## src/rtl/xdma_finish_sender.sv

```systemverilog
// Finish-token sender: buffers finish tokens and turns each one into a single-beat remote write.
// Each write waits for its acknowledge. The write is retried on an error response or a timeout, and the token is dropped once the retries are used up.
module xdma_finish_sender #(
   parameter int unsigned IdWidth       = 8,
   parameter int unsigned AddrWidth     = 48,
   parameter int unsigned DataWidth     = 512,
   parameter int unsigned LenWidth      = 32,
   parameter int unsigned FifoDepth     = 2,
   parameter int unsigned TimeoutCycles = 1024,
   parameter int unsigned MaxRetries    = 3
) (
   input  logic                 clk_i,
   input  logic                 rst_ni,
   input  logic [IdWidth-1:0]   finish_dma_id_i,
   input  logic [AddrWidth-1:0] finish_from_i,
   input  logic [AddrWidth-1:0] finish_dst_addr_i,
   input  logic                 finish_valid_i,
   output logic                 finish_ready_o,
   output logic [AddrWidth-1:0] req_addr_o,
   output logic [LenWidth-1:0]  req_len_o,
   output logic                 req_valid_o,
   input  logic                 req_ready_i,
   output logic [DataWidth-1:0] data_o,
   output logic                 data_valid_o,
   input  logic                 data_ready_i,
   input  logic                 ack_valid_i,
   input  logic                 ack_err_i,
   output logic                 ack_ready_o,
   input  logic                 error_clear_i,
   output logic                 busy_o,
   output logic                 error_o,
   output logic [7:0]           drop_count_o
);

   localparam int unsigned PtrWidth   = (FifoDepth > 1) ? $clog2(FifoDepth) : 1;
   localparam int unsigned CntWidth   = $clog2(FifoDepth + 1);
   localparam int unsigned TimerWidth = $clog2(TimeoutCycles);
   localparam int unsigned RetryWidth = (MaxRetries > 0) ? $clog2(MaxRetries + 1) : 1;

   localparam logic [PtrWidth-1:0]   PtrLast   = PtrWidth'(FifoDepth - 1);
   localparam logic [CntWidth-1:0]   CountFull = CntWidth'(FifoDepth);
   localparam logic [TimerWidth-1:0] TimerLast = TimerWidth'(TimeoutCycles - 1);
   localparam logic [RetryWidth-1:0] RetryMax  = RetryWidth'(MaxRetries);

   typedef enum logic [2:0] {IDLE, REQ, DATA, WAIT_ACK, DROP} state_e;

   state_e                state, state_next;
   logic [IdWidth-1:0]    id_mem   [FifoDepth];
   logic [AddrWidth-1:0]  from_mem [FifoDepth];
   logic [AddrWidth-1:0]  dst_mem  [FifoDepth];
   logic [PtrWidth-1:0]   wr_ptr, rd_ptr;
   logic [CntWidth-1:0]   count;
   logic [TimerWidth-1:0] timer;
   logic [RetryWidth-1:0] retry_cnt;
   logic                  ready_en;
   logic                  fifo_full, fifo_empty, push, pop, retry, drop;

   assign fifo_full      = (count == CountFull);
   assign fifo_empty     = (count == '0);
   // ready_en holds finish_ready_o low while reset is asserted.
   assign finish_ready_o = ready_en & ~fifo_full;
   assign push           = finish_valid_i & finish_ready_o;
   assign busy_o         = ~fifo_empty | (state != IDLE);
   assign req_addr_o     = dst_mem[rd_ptr];
   assign req_len_o      = LenWidth'(1);

   always_comb begin
      data_o                        = '0;
      data_o[IdWidth-1:0]           = id_mem[rd_ptr];
      data_o[IdWidth +: AddrWidth]  = from_mem[rd_ptr];
   end

   // NOTE: the token buffer is reset on purpose (it is tiny), so the head-driven outputs read 0 in reset.
   always_ff @(posedge clk_i or negedge rst_ni) begin
      if (!rst_ni) begin
         for (int i = 0; i < int'(FifoDepth); i++) begin
            id_mem[i]   <= '0;
            from_mem[i] <= '0;
            dst_mem[i]  <= '0;
         end
         wr_ptr   <= '0;
         rd_ptr   <= '0;
         count    <= '0;
         ready_en <= 1'b0;
      end else begin
         ready_en <= 1'b1;
         if (push) begin
            id_mem[wr_ptr]   <= finish_dma_id_i;
            from_mem[wr_ptr] <= finish_from_i;
            dst_mem[wr_ptr]  <= finish_dst_addr_i;
            wr_ptr           <= (wr_ptr == PtrLast) ? '0 : wr_ptr + PtrWidth'(1);
         end
         if (pop) rd_ptr <= (rd_ptr == PtrLast) ? '0 : rd_ptr + PtrWidth'(1);
         case ({push, pop})
            2'b10:   count <= count + CntWidth'(1);
            2'b01:   count <= count - CntWidth'(1);
            default: count <= count;
         endcase
      end
   end

   always_ff @(posedge clk_i or negedge rst_ni) begin
      if (!rst_ni) state <= IDLE;
      else         state <= state_next;
   end

   // NOTE: every output of this block gets a default first, so no path can infer a latch.
   always_comb begin
      state_next   = state;
      req_valid_o  = 1'b0;
      data_valid_o = 1'b0;
      ack_ready_o  = 1'b0;
      pop          = 1'b0;
      retry        = 1'b0;
      drop         = 1'b0;
      unique case (state)
         IDLE: if (!fifo_empty) state_next = REQ;
         REQ: begin
            req_valid_o = 1'b1;
            if (req_ready_i) state_next = DATA;
         end
         DATA: begin
            data_valid_o = 1'b1;
            if (data_ready_i) state_next = WAIT_ACK;
         end
         WAIT_ACK: begin
            ack_ready_o = 1'b1;
            // A response that lands on the timeout cycle wins; its err bit decides.
            if (ack_valid_i && !ack_err_i) begin
               pop        = 1'b1;
               state_next = IDLE;
            end else if (ack_valid_i || timer == TimerLast) begin
               if (retry_cnt < RetryMax) begin
                  retry      = 1'b1;
                  state_next = REQ;
               end else begin
                  state_next = DROP;
               end
            end
         end
         DROP: begin
            pop        = 1'b1;
            drop       = 1'b1;
            state_next = IDLE;
         end
         default: state_next = IDLE;
      endcase
   end

   always_ff @(posedge clk_i or negedge rst_ni) begin
      if (!rst_ni) begin
         timer        <= '0;
         retry_cnt    <= '0;
         error_o      <= 1'b0;
         drop_count_o <= '0;
      end else begin
         if (state == DATA && data_ready_i) timer <= '0;
         else if (state == WAIT_ACK)        timer <= timer + TimerWidth'(1);
         if (pop)        retry_cnt <= '0;
         else if (retry) retry_cnt <= retry_cnt + RetryWidth'(1);
         if (drop)               error_o <= 1'b1;
         else if (error_clear_i) error_o <= 1'b0;
         if (drop && drop_count_o != 8'hFF) drop_count_o <= drop_count_o + 8'd1;
      end
   end

endmodule

```

## config.mk

```make
export PLATFORM = asap7
export DESIGN_NAME = xdma_finish_sender
export DESIGN_NICKNAME = d
export VERILOG_FILES = /design/src/rtl/xdma_finish_sender.sv
export SDC_FILE = /design/constraint.sdc
export NUM_CORES = 1
export LEC_CHECK = 0
export ABC_AREA = 1
export BUFFER_PORTS_ARGS = -buffer_cell BUFx2_ASAP7_75t_R
export CORE_AREA = 1 1 23.7 23.9
export CORNER = TC
export CTS_BUF_LIST = BUFx4_ASAP7_75t_R BUFx8_ASAP7_75t_R
export DETAILED_ROUTE_END_ITERATION = 12
export DIE_AREA = 0 0 24.7 24.9
export PLACE_DENSITY_LB_ADDON = 0.08
export SKIP_LAST_GASP = 1
export SYNTH_ARGS = -nofsm -noshare
export SYNTH_HDL_FRONTEND = slang
export SYNTH_SLANG_ARGS = --single-unit
```

## constraint.sdc

```tcl
# times in ps, capacitances in fF
create_clock -name clk_i -period 305 [get_ports clk_i]
set_input_delay 61 -clock clk_i [delete_from_list [all_inputs] [get_ports clk_i]]
set_output_delay 61 -clock clk_i [all_outputs]
set_load 10 [all_outputs]
```

### Word-level counts from Yosys, hierarchy flattened

Cells that the tools add are included.

| word-level totals | value |
|---|---|
| register bits after elaboration | 237 |
| bits of input ports | 112 |
| output and inout port bits | 606 |
| logic and storage cells | 102 |

| cells by class | value |
|---|---|
| add/subtract/negate cells | 7 |
| $lt $le $gt $ge | 4 |
| equal/unequal tests | 13 |
| muxes and demuxes | 42 |
| bitwise gates (word level) | 7 |
| reduce and logical (&&, ||, !) cells | 14 |

Operator list:

| operator | number |
|---|---|
| 48-bit 2-to-1 mux | 7 |
| 96-bit bitwise mux | 2 |
| 48-bit demux with 1-bit select | 1 |
| 8-bit 2-to-1 mux | 4 |
| 10-bit 2-to-1 mux | 2 |
| 3-bit 2-to-1 mux | 6 |
| 16-bit bitwise mux | 1 |
| 1-bit 2-to-1 mux | 13 |
| 3-bit one-hot mux with 4 select lines | 1 |
| 10-bit by 1-bit adder with 10-bit output, second input constant | 1 |
| 10-bit equality test, second input constant | 1 |
| 8-bit by 1-bit adder with 8-bit output, second input constant | 1 |
| 8-bit demux with 1-bit select | 1 |
| 8-bit inequality test, second input constant | 1 |
| 2-bit nonzero test | 4 |
| 3-bit by 2-bit equality test with 1-bit output, second input constant | 2 |
| 2-bit inequality test, second input constant | 3 |
| 2-bit by 1-bit adder with 2-bit output, second input constant | 2 |
| 2-bit equality test, second input constant | 2 |
| 2-bit greater-or-equal comparator, second input constant | 2 |
| 1-bit logical AND | 4 |
| 2-bit 2-to-1 mux | 2 |
| 1-bit inverter with 2-bit output | 2 |
| 2-bit one-hot mux with 2 select lines | 1 |
| 18 further kinds | 21 |

### Logic depth before layout (Yosys ltp)

Gate-level depths: netlist of run 1.

| depth | value |
|---|---|
| depth after elaboration | 7 |
| depth in mapped cells | 9 |

### Worst setup path before layout of run 1

Ideal clock, no wire load.

| timing path | value |
|---|---|
| path kind | register to register |
| from | register count[0] |
| to | register dst_mem[27] in the netlist's numbering |
| data arrival time | 293.1 ps |
| required time | 286.0 ps |
| path slack | -7.1 ps |
| cell stages (with the launch flop) | 8 |
| clock period less this slack | 312.1 ps |
| cell sequence | DFFASRHQNx1 -> AOI21x1 -> AND2x4 -> INVx2 -> NOR2x2 -> BUFx4f -> BUFx3 -> AO21x1 |

| on the way | value |
|---|---|
| cells in the longest elaborated chain, start to end | 4 |

Ends and longest elaborated chain:

| element | line | source |
|---|---|---|
| start, declared | 52 | `logic [CntWidth-1:0] count;` |
| start signal, assigned | 95 | `2'b10: count <= count + CntWidth'(1);` |
| start signal, assigned | 96 | `2'b01: count <= count - CntWidth'(1);` |
| start signal, assigned | 97 | `default: count <= count;` |
| 2-bit equality test | 58 | `assign fifo_full = (count == CountFull);` |
| 1-bit inverter | 61 | `assign finish_ready_o = ready_en & ~fifo_full;` |
| 1-bit bitwise AND | 61 |  |
| named net finish_ready_o | 18 | `output logic finish_ready_o,` |
| 1-bit bitwise AND | 62 | `assign push = finish_valid_i & finish_ready_o;` |
| end signal, assigned by index | 90 | `dst_mem[wr_ptr] <= finish_dst_addr_i;` |
| end, declared | 50 | `logic [AddrWidth-1:0] dst_mem [FifoDepth];` |

The timed path passes the listed nets, and every way through them passes these cells.
A chain may end at the register's enable or synchronous reset.

### Final worst setup path of run 1

| timing path | value |
|---|---|
| from | register rd_ptr |
| to | output port req_addr_o[32] |

| on the way | value |
|---|---|
| cells in the longest elaborated chain, start to end | 4 |

Ends and longest elaborated chain:

| element | line | source |
|---|---|---|
| start, declared | 51 | `logic [PtrWidth-1:0] wr_ptr, rd_ptr;` |
| start signal, assigned | 93 | `if (pop) rd_ptr <= (rd_ptr == PtrLast) ? '0 : rd_ptr + PtrWidth'(1);` |
| 1-bit inverter with 2-bit output (not written as such) | 64 | `assign req_addr_o = dst_mem[rd_ptr];` |
| 48-bit 2-to-1 mux (not written as such) (3 in a row) | 64 |  |
| end, declared | 19 | `output logic [AddrWidth-1:0] req_addr_o,` |

Every way passes these cells. The select of a mux whose other input is x is not followed.

==> run summary, run 1 <==
Min-delay src = finish_from_i[42]
Area Overhead vs Synth = 20.5%
Global route overflow = 0
Full die area = 615 um^2
Max H-tree Level = 1
Clock sink total = 237
Slew margin rel. = 0.439
Worst-path clk slew = 16 ps
Avg Cell Area, Syn = 0.122 um^2
Largest net degree at the start of global routing = 97
Share of cells above drive strength 1 = 0.222
Slew Viols, Final = 0
Yosys warns = 1
Final WL = 4.65 mm
Flops & latches, synth = 237
Place WS = 23.2 ps
WP data arrival = 300 ps
# IOs = 718
Element type at the critical path end = output pin
DR pass1 iterations = 4
Skew final = 6.17 ps
Final nets = 2409
Routed wire per std cell = 1.87 um
Root buffer cell = BUFx8
Worst EP required = 244 ps
Via density = 5.67
Overall routing resource usage = 0.0853
Sequential area share after synthesis = 0.438
Gpl congestion = 0.571
Sum Neg Setup Slack = -4958 ps
Top FF cell, synth = DFFASRHQNx1
Synth Cell Area = 205 um^2
Synthesized instance count = 1680
Drt first-iter violations = 299
Core area = 513 um^2
Startpoint Class = flip-flop
Final setup violating endpoints = 120
Inserted Diodes = 0
Fraction of registers with async set/reset = 1.00
Worst-Skew Late Latency = 86 ps
IO Port Bufs = 229
Initial core utilization = 0.400
Vias = 14100
R2r worst-path depth = 5
Netlist cell types = 29
Maximum VDD drop = 5190 uV
Clock Path Buffers = 3
Combinational power share = 0.603
Worst Hold Depth = 3
Chip Width = 24.7 um
Worst r2r dst = from_mem[69]
Outcome = finished with violations
CTS buffer count = 31
Reg-to-reg critical path startpoint = count[0]
Row count = 84
Flop-to-flop setup slack = -4 ps
Hold EP = from_mem[42]
Critical path class = reg -> out
Design area = 247 um^2
Final worst slack = -56.3 ps
Net switching power = 3.32 mW
DR DRC count = 0
Net Sw Frac = 0.486
Slew @ Worst Pin = 180 ps
Final period util = 1.18
Sequential power share = 0.272
RSZ-0062 raised after global routing = true
Internal power = 3.50 mW
First-pass GRT wire length = 6.87 mm
Final hold vios = 0
Failing checks = negative setup slack
Die Y = 24.9 um
Detailed placer's ending HPWL = 3.44 mm
Number of global-route vias before repair = 13400
Reported max-cap violation count = 0
Max Clock Freq = 2770 MHz
Min Tclk post-route = 361 ps
Area post-placement = 224 um^2
Crit-path max FO = 19
Static Leak = 154 nW
CTS tree = done
Part of the power in the clock network = 0.124
Final ANT Viol Nets = 0
Power per cell area = 27600 mW/mm^2
Hold Path Class = in -> reg
==> state kept, by name (all words and copies together) (netlist names) <==
register / flops
error_o: 1
dst_mem: 96
ready_en: 1
count: 2
state: 3
drop_count_o: 8
retry_cnt: 2
rd_ptr: 1
timer: 10
wr_ptr: 1
id_mem: 16
from_mem: 96
==> timing repair <==
item	CTS	global route
hold buffers	109	1
endpoints found under the hold margin	245	2
setup endpoints to repair	108	113
gates cloned	0	5
setup buffers	17	10
pin swaps	5	9
gates resized for setup	135	45
==> layout by cell type, fill, tap and decap left out, drive strengths merged <==
master	instances
TIELO	487
BUF	471
NOR2	340
AO21	319
TIEHI	239
DFFASRHQN	237
INV	136
NAND2	23
OAI21	15
AOI21	11
XOR2	9
NAND3	9
AND2	8
AND3	4
XNOR2	3
OA21	3
OR2	1
AOI211	1
AO32	1
OR3	1
NOR3	1
OA211	1
OR4	1
==> metal layers <==
layer  up-vias  wire [um]  track usage
M1        5250          -            -
M2        7275       1770        0.200
M3        1090       1910        0.148
M4         508        522       0.0357
M5           0        445       0.0413
M6           0          0            0
M7           -          0            0
==> worst max-delay path, stage by stage, from the launching register on <==
cell and delay, ps:
DFFASRHQNx1 70, BUFx6f 32, BUFx6f 27, NOR2x1 18, AO21x1 26, BUFx3 30
==> cell type report <==
| class | instances | area, um^2 |
|---|---|---|
| clock buffers | 53 | 8.25 |
| clock inverters | 4 | 0.248 |
| fillers | 2797 | 266 |
| inverters | 132 | 5.89 |
| multi-input cells | 751 | 69.0 |
| flip-flops and latches | 237 | 89.8 |
| well taps | 168 | 4.90 |
| tie cells | 726 | 31.8 |
| repair buffers | 418 | 37.4 |
==> how the worst max path moves through the flow <==
stage | start | to | cells past startpoint
after CTS | rd_ptr | req_addr_o[36] | 5
after detailed placement | rd_ptr | data_o[0] | 5
after global routing | rd_ptr | data_o[9] | 5
after floorplan | count[1] | dst_mem[70] | 7
final | rd_ptr | req_addr_o[32] | 5
after global placement | rd_ptr | req_addr_o[36] | 5
==> stage by stage <==
step                      hold slack, ps  utilization  std cells  total power, mW
final                               13.8        0.482       2489             6.81
after global routing                7.92        0.482       2489             7.05
after CTS                          0.738        0.476       2475             6.74
after detailed placement            57.5        0.436       2292             5.64
after global placement              56.8        0.436       2292             5.63
after floorplan                     39.8            -       2404             5.07
==> cells in the mapped netlist, types with 2 or more instances <==
cell type / instances / share of area
INVx2: 2 / 0.00057
BUFx3: 14 / 0.0060
AND2x2: 7 / 0.0030
NAND2x1: 23 / 0.0098
BUFx2: 540 / 0.19
AOI21x1: 11 / 0.0063
AND3x1: 4 / 0.0017
AO21x1: 319 / 0.14
NOR2x1: 339 / 0.14
XOR2x2: 9 / 0.0070
OA21x2: 3 / 0.0015
INVx1: 130 / 0.028
BUFx6f: 3 / 0.0021
OAI21x1: 15 / 0.0085
XNOR2x2: 3 / 0.0023
DFFASRHQNx1: 237 / 0.44
NAND3x1: 9 / 0.0070
==> kinds of logic (layout without fill, tap and decap cells) <==
family | Yosys count | count (layout) | synth area share
compound gates | 351 | 351 | 0.154
xor+xnor | 12 | 12 | 0.00938
buf+inv | 690 | 607 | 0.229
flops | 237 | 237 | 0.438
other cells | 2 | 726 | 0.000426
simple gates | 388 | 388 | 0.170
==> power by group through the flow <==
stage | Clock, mW | Sequential [mW] | Combinational, mW
global route | 0.901 | 1.88 | 4.26
CTS | 0.865 | 1.86 | 4.02
global placement | 0 | 1.88 | 3.75
finish | 0.847 | 1.86 | 4.11
detailed placement | 0 | 1.88 | 3.76
floorplan | 0 | 1.84 | 3.24
Power figures use the tool's default switching activity.
==> inputs of run 2 (changes only) <==
==> constraint.sdc (replaced) <==
# times in ps, capacitances in fF
create_clock -name clk_i -period 305 [get_ports clk_i]
set_input_delay 15.25 -clock clk_i [delete_from_list [all_inputs] [get_ports clk_i]]
set_output_delay 15.25 -clock clk_i [all_outputs]
set_load 10 [all_outputs]
==> run 2 against run 1 <==
  * The flow still finishes with violations (negative setup slack)
  * Cell area up 12%
  * Clock skew is 0.084 ps lower
  * Clock-buffer cell count did not move
  * Global-route usage grew 0.67 points
  * Non-clock buffer count up 348
  * Register-to-register slack better by 2 ps
  * Clock power up 2.4%
  * Wire length rose by 7.5%
  * Fmax is 14% higher
  * Largest power group unchanged
  * Highest routed layer unchanged
==> run summary, run 2 (same netlist as run 1, synthesis figures left out) <==
Overall routing resource usage = 0.0920 (+0.00673)
Root buffer cell = BUFx8
Power per cell area = 26000 mW/mm^2 (-5.7%)
Failing checks = negative setup slack
Core Util, Final = 0.541 (+0.0587)
Slew @ Worst Pin = 94.7 ps (-85.0 ps)
Final ANT Viol Nets = 0 (unchanged)
Area Overhead vs Synth = 35.1%
Element type at the critical path end = output pin
Crit-path max FO = 28 (+9)
Vias = 15700 (+11%)
Sum Neg Setup Slack = -610 ps (+4349 ps)
Max H-tree Level = 1 (unchanged)
Outcome = finished with violations
Final hold vios = 0 (unchanged)
Final non-filler cell total = 2836 (+14%)
Most common cell after layout, fill and taps aside = BUFx2
Routed wire per std cell = 1.76 um (-5.7%)
Final WL = 4.99 mm (+7.5%)
Most frequent cells in the layout = BUFx2 (605), TIELOx1 (487), AO21x1 (319)
Max Clock Freq = 3150 MHz (+14%)
Number of global-route vias before repair = 15400 (+14%)
Via density = 5.54 (-2.4%)
Inserted Diodes = 0 (unchanged)
Slew Viols, Final = 0 (unchanged)
Worst-Skew Late Latency = 86 ps (about the same)
Detailed placer's ending HPWL = 3.35 mm (-2.7%)
Net switching power = 3.44 mW (+3.7%)
# IOs = 718 (unchanged)
Static Leak = 186 nW (+21%)
CTS buffer count = 31 (unchanged)
Skew final = 6.08 ps (-0.0842 ps)
Routing usage on M4 = 0.0348 (-0.000939)
Placed cells = 2283 (-0.39%)
Clock sink total = 237 (unchanged)
Flop-to-flop setup slack = -1 ps (+2 ps)
Reported max-cap violation count = 0 (unchanged)
Row count = 84 (unchanged)
CTS tree = done
Sequential power share = 0.260 (-0.012)
IO Port Bufs = 229 (unchanged)
DR pass1 iterations = 3 (-1)
Combinational power share = 0.620 (+0.017)
Total power = 7.21 mW (+5.8%)
Max stage delay on crit path = 69 ps (about the same)
Biggest regs = dst_mem (96), from_mem (96), id_mem (16)
Clock Path Buffers = 3 (unchanged)
Final nets = 2757 (+14%)
Share of cells above drive strength 1 = 0.330 (+0.108)
Place WS = 14.7 ps (-8.54 ps)
Final setup violating endpoints = 114 (-5.0%)
Full die area = 615 um^2 (unchanged)
Hold Path Class = in -> async
Core area = 513 um^2 (unchanged)
M3 usage = 0.170 (+0.0216)
RSZ-0062 raised after global routing = true
Drt first-iter violations = 220 (-26%)
Slew margin rel. = 0.704 (+0.265)
Global route overflow = 0 (unchanged)
Chip Width = 24.7 um (unchanged)
Die Y = 24.9 um (unchanged)
Maximum VDD drop = 5640 uV (+8.6%)
Internal power = 3.77 mW (+7.7%)
CP max-delay cell = DFFASRHQNx1
Worst-path clk slew = 15 ps (about the same)
Startpoint Class = flip-flop
WP data arrival = 302 ps (+2 ps)
Final period util = 1.04 (-0.143)
Largest net degree at the start of global routing = 77 (-21%)
Crit-path cells = BUFx6f -> BUFx12f -> NOR2x1 -> AO21x1 -> BUFx3
Gpl congestion = 0.569 (-0.42%)
Final worst slack = -12.6 ps (+43.7 ps)
Critical path class = reg -> out
Min Tclk post-route = 318 ps (-43.7 ps)
Part of the power in the clock network = 0.120 (-0.004)
DR DRC count = 0 (unchanged)
Worst EP required = 290 ps (+46 ps)
Initial core utilization = 0.400 (unchanged)
M2 Use GR = 0.214 (+0.0135)
First-pass GRT wire length = 7.53 mm (+9.6%)
Net Sw Frac = 0.477 (-0.00936)
Most utilized layer in the global route result = M2
run 2: changes by cell type in the layout (fill, tap and decap cells not counted), moves of 5 or more:
cell / before / now
BUFx3: 128 / 71
NOR2x2: 5 / 32
NOR2x1: 335 / 308
BUFx4f: 17 / 2
BUFx2: 230 / 605
BUFx6f: 33 / 68
BUFx16f: 0 / 5
run 2: area by class of cell:
class | count | area (um^2)
Inverter | 132 | 5.82
Timing Repair Buffer | 766 | 66.2
Clock inverter | 3 | 0.262
Tie cell | 726 | 31.8
Tap cell | 168 | 4.90
Multi-Input combinational cell | 751 | 70.2
Fill cell | 2828 | 236
Clock buffer | 53 | 8.40
Sequential cell | 237 | 89.8
run 2: critical path: cells and delay by family (launching register included):
kind	cells	cell delay, ps
DFF	1	69
AOI/OAI and AO/OA	1	26
and+or+nand+nor	1	16
buffers and inverters	3	90
run 2: worst paths after layout:
check,endpoint,start,cells past startpoint
setup / recovery,data_o[27],rd_ptr,5
hold / removal,drop_count_o[4],rst_ni,5
setup reg to reg,dst_mem[18],count[1],10
hold reg to reg,timer[9],timer[9],1
max in group asynchronous,dst_mem[15],rst_ni,5
min in group clk_i,from_mem[18],finish_from_i[18],5
run 2: timing repair:
item                                   4_1_cts  5_1_grt
hold buffers                               466       10
endpoints found under the hold margin      341       14
setup endpoints to repair                  102      145
setup buffers                                5        7
cloned                                       3        6
pin swaps                                   14       36
run 2: power by group through the flow:
stage / Combinational, mW / Clock (mW) / Sequential [mW]
final: 4.47 / 0.867 / 1.87
after CTS: 4.27 / 0.885 / 1.85
after global placement: 3.74 / 0 / 1.87
after global routing: 4.63 / 0.919 / 1.90
after detailed placement: 3.75 / 0 / 1.87
after floorplan: 3.24 / 0 / 1.84
run 2: metal layers:
layer,part of all wire,wire (um)
M2,0.37,1860
M3,0.44,2210
M4,0.11,527
M5,0.081,405
M6,0,0
M7,0,0
run 2: per-stage QoR:
step	area [um^2]	hold WS, ps
after floorplan	237	-5.91
after global placement	223	28.5
after detailed placement	223	28.8
after CTS	271	0.0412
after global routing	277	0.201
final	277	3.74
==> inputs of run 3 (changes only) <==
--- a/config.mk
+++ b/config.mk
@@ -7,11 +7,11 @@
 export LEC_CHECK = 0
 export ABC_AREA = 1
 export BUFFER_PORTS_ARGS = -buffer_cell BUFx2_ASAP7_75t_R
-export CORE_AREA = 1 1 23.7 23.9
+export CORE_AREA = 2 2 22.8 23
 export CORNER = TC
 export CTS_BUF_LIST = BUFx4_ASAP7_75t_R BUFx8_ASAP7_75t_R
 export DETAILED_ROUTE_END_ITERATION = 12
-export DIE_AREA = 0 0 24.7 24.9
+export DIE_AREA = 0 0 24.8 25
 export PLACE_DENSITY_LB_ADDON = 0.08
 export SKIP_LAST_GASP = 1
 export SYNTH_ARGS = -nofsm -noshare
==> run 3 against run 2 <==
  * The run still ends with negative setup slack unresolved
  * Fmax is 3.8% lower
  * Clock power is 9.8% lower
  * Combinational power is 4% higher
  * Critical path type unchanged
  * Largest power group unchanged
==> run summary, run 3 (same netlist as run 1, synthesis figures left out) <==
Outcome = finished with violations
Failing checks = negative setup slack
Biggest regs = dst_mem (96), from_mem (96), id_mem (16)
Crit-path max FO = 24 (-14%)
Inserted Diodes = 0 (unchanged)
Element type at the critical path end = output pin
Area Overhead vs Synth = 39.2%
Most frequent cells in the layout = BUFx2 (696), TIELOx1 (487), AO21x1 (317)
Total power = 7.31 mW (+1.5%)
Slew Viols, Final = 0 (unchanged)
Row count = 77 (-8.3%)
Die Y = 25 um (+0.40%)
Final period util = 1.08 (+0.0415)
Largest net degree at the start of global routing = 77 (unchanged)
Max H-tree Level = 1 (unchanged)
Startpoint Class = flip-flop
Worst EP required = 290 ps (about the same)
First-pass GRT wire length = 8.58 mm (+14%)
Chip Width = 24.8 um (+0.40%)
Skew final = 6.19 ps (+0.110 ps)
# IOs = 718 (unchanged)
Global route overflow = 0 (unchanged)
Final ANT Viol Nets = 0 (unchanged)
Clock Path Buffers = 3 (unchanged)
Final non-filler cell total = 2916 (+2.8%)
DR DRC count = 0 (unchanged)
IO Port Bufs = 229 (unchanged)
Share of cells above drive strength 1 = 0.357 (+0.0271)
Initial core utilization = 0.476 (+0.0761)
Final setup violating endpoints = 104 (-8.8%)
DR pass1 iterations = 4 (+1)
Final WL = 6.10 mm (+22%)
WHS = 7.46 ps (+3.71 ps)
Vias = 16600 (+5.9%)
Core area = 431 um^2 (-16%)
Overall routing resource usage = 0.106 (+0.0140)
Gpl congestion = 0.553 (-2.8%)
WP data arrival = 315 ps (+13 ps)
Critical path class = reg -> out
Reported max-cap violation count = 0 (unchanged)
Power per cell area = 25600 mW/mm^2 (-1.5%)
Max Clock Freq = 3030 MHz (-3.8%)
Most common cell after layout, fill and taps aside = BUFx2
RSZ-0062 raised after global routing = true
Final nets = 2853 (+3.5%)
Final hold vios = 0 (unchanged)
Full die area = 620 um^2 (+0.81%)
Root buffer cell = BUFx4
Maximum VDD drop = 12600 uV (+120%)
Detailed placer's ending HPWL = 4.04 mm (+21%)
Slew @ Worst Pin = 187 ps (+92.0 ps)
Via density = 5.70 (+3.0%)
Worst-Skew Late Latency = 102 ps (+16 ps)
Static Leak = 195 nW (+4.8%)
Placed cells = 2255 (-1.2%)
Clock sink total = 237 (unchanged)
Drt first-iter violations = 267 (+21%)
Routed wire per std cell = 2.09 um (+19%)
Hold Path Class = in -> reg
Min Tclk post-route = 330 ps (+12.6 ps)
Place WS = 22.4 ps (+7.71 ps)
Worst-path clk slew = 16 ps (about the same)
Final worst slack = -25.3 ps (-12.6 ps)
CTS tree = done
Slew margin rel. = 0.416 (-0.288)
Number of global-route vias before repair = 15200 (-0.96%)
CTS buffer count = 30 (-3.2%)
-- run 3: cell types whose count changed in the layout (fill, tap and decap cells not counted), sizes merged --
cell	delta
BUF	+90
INV	+4
-- run 3: final cells by class --
class	instances	area (um^2)
multi-input combinational	751	70.7
clock buffer	46	7.10
sequential	237	89.8
tie	726	31.8
timing repair buffer	863	75.5
inverter	132	5.83
fill	2233	145
clock inverter	7	0.481
tap	154	4.49
-- run 3: per-layer routing --
layer | vias up | track usage | wire [um]
M1 | 6135 | - | -
M2 | 8549 | 0.213 | 1890
M3 | 1419 | 0.211 | 2820
M4 | 523 | 0.0517 | 830
M5 | 4 | 0.0459 | 555
M6 | 2 | 0 | 3
M7 | - | 0 | 0
-- run 3: final timing paths --
path,cells after the start,end,startpoint,slack [ps]
max,5,req_addr_o[1],rd_ptr,-25
min,6,dst_mem[42],finish_dst_addr_i[42],7
max reg2reg,9,from_mem[4],count[1],0.8
min reg2reg,1,timer[9],timer[9],57
max in group asynchronous,6,from_mem[14],rst_ni,210
min in group asynchronous,6,dst_mem[92],rst_ni,16
-- run 3: critical path: stages (launching register included) --
cell	delay, ps
DFFASRHQNx1	59
BUFx6f	26
BUFx16f	27
NOR2x2	18
AO21x1	27
BUFx4f	27
-- run 3: metrics by stage --
step                       util  setup TNS, ps  area (um^2)
final                     0.663          -1403          286
after global routing      0.663          -3174          286
after CTS                 0.633          -1734          273
after detailed placement  0.513              0          221
after global placement    0.513              0          221
after floorplan               -              0          237
-- run 3: report_power, final --
part / internal, mW / leakage [nW] / switching (mW) / total [mW]
Clock: 0.445 / 9.92 / 0.337 / 0.782
Combinational: 1.85 / 145 / 2.80 / 4.65
Sequential: 1.50 / 40.2 / 0.379 / 1.88
Total: 3.80 / 195 / 3.52 / 7.31
-- run 3: timing repair --
item | in CTS | in global routing
cloned | 8 | 4
hold buffers | 466 | 111
hold endpoints to repair | 429 | 62
endpoints found under the setup margin | 108 | 148
pin swaps | 3 | 27
setup buffers | 6 | 14
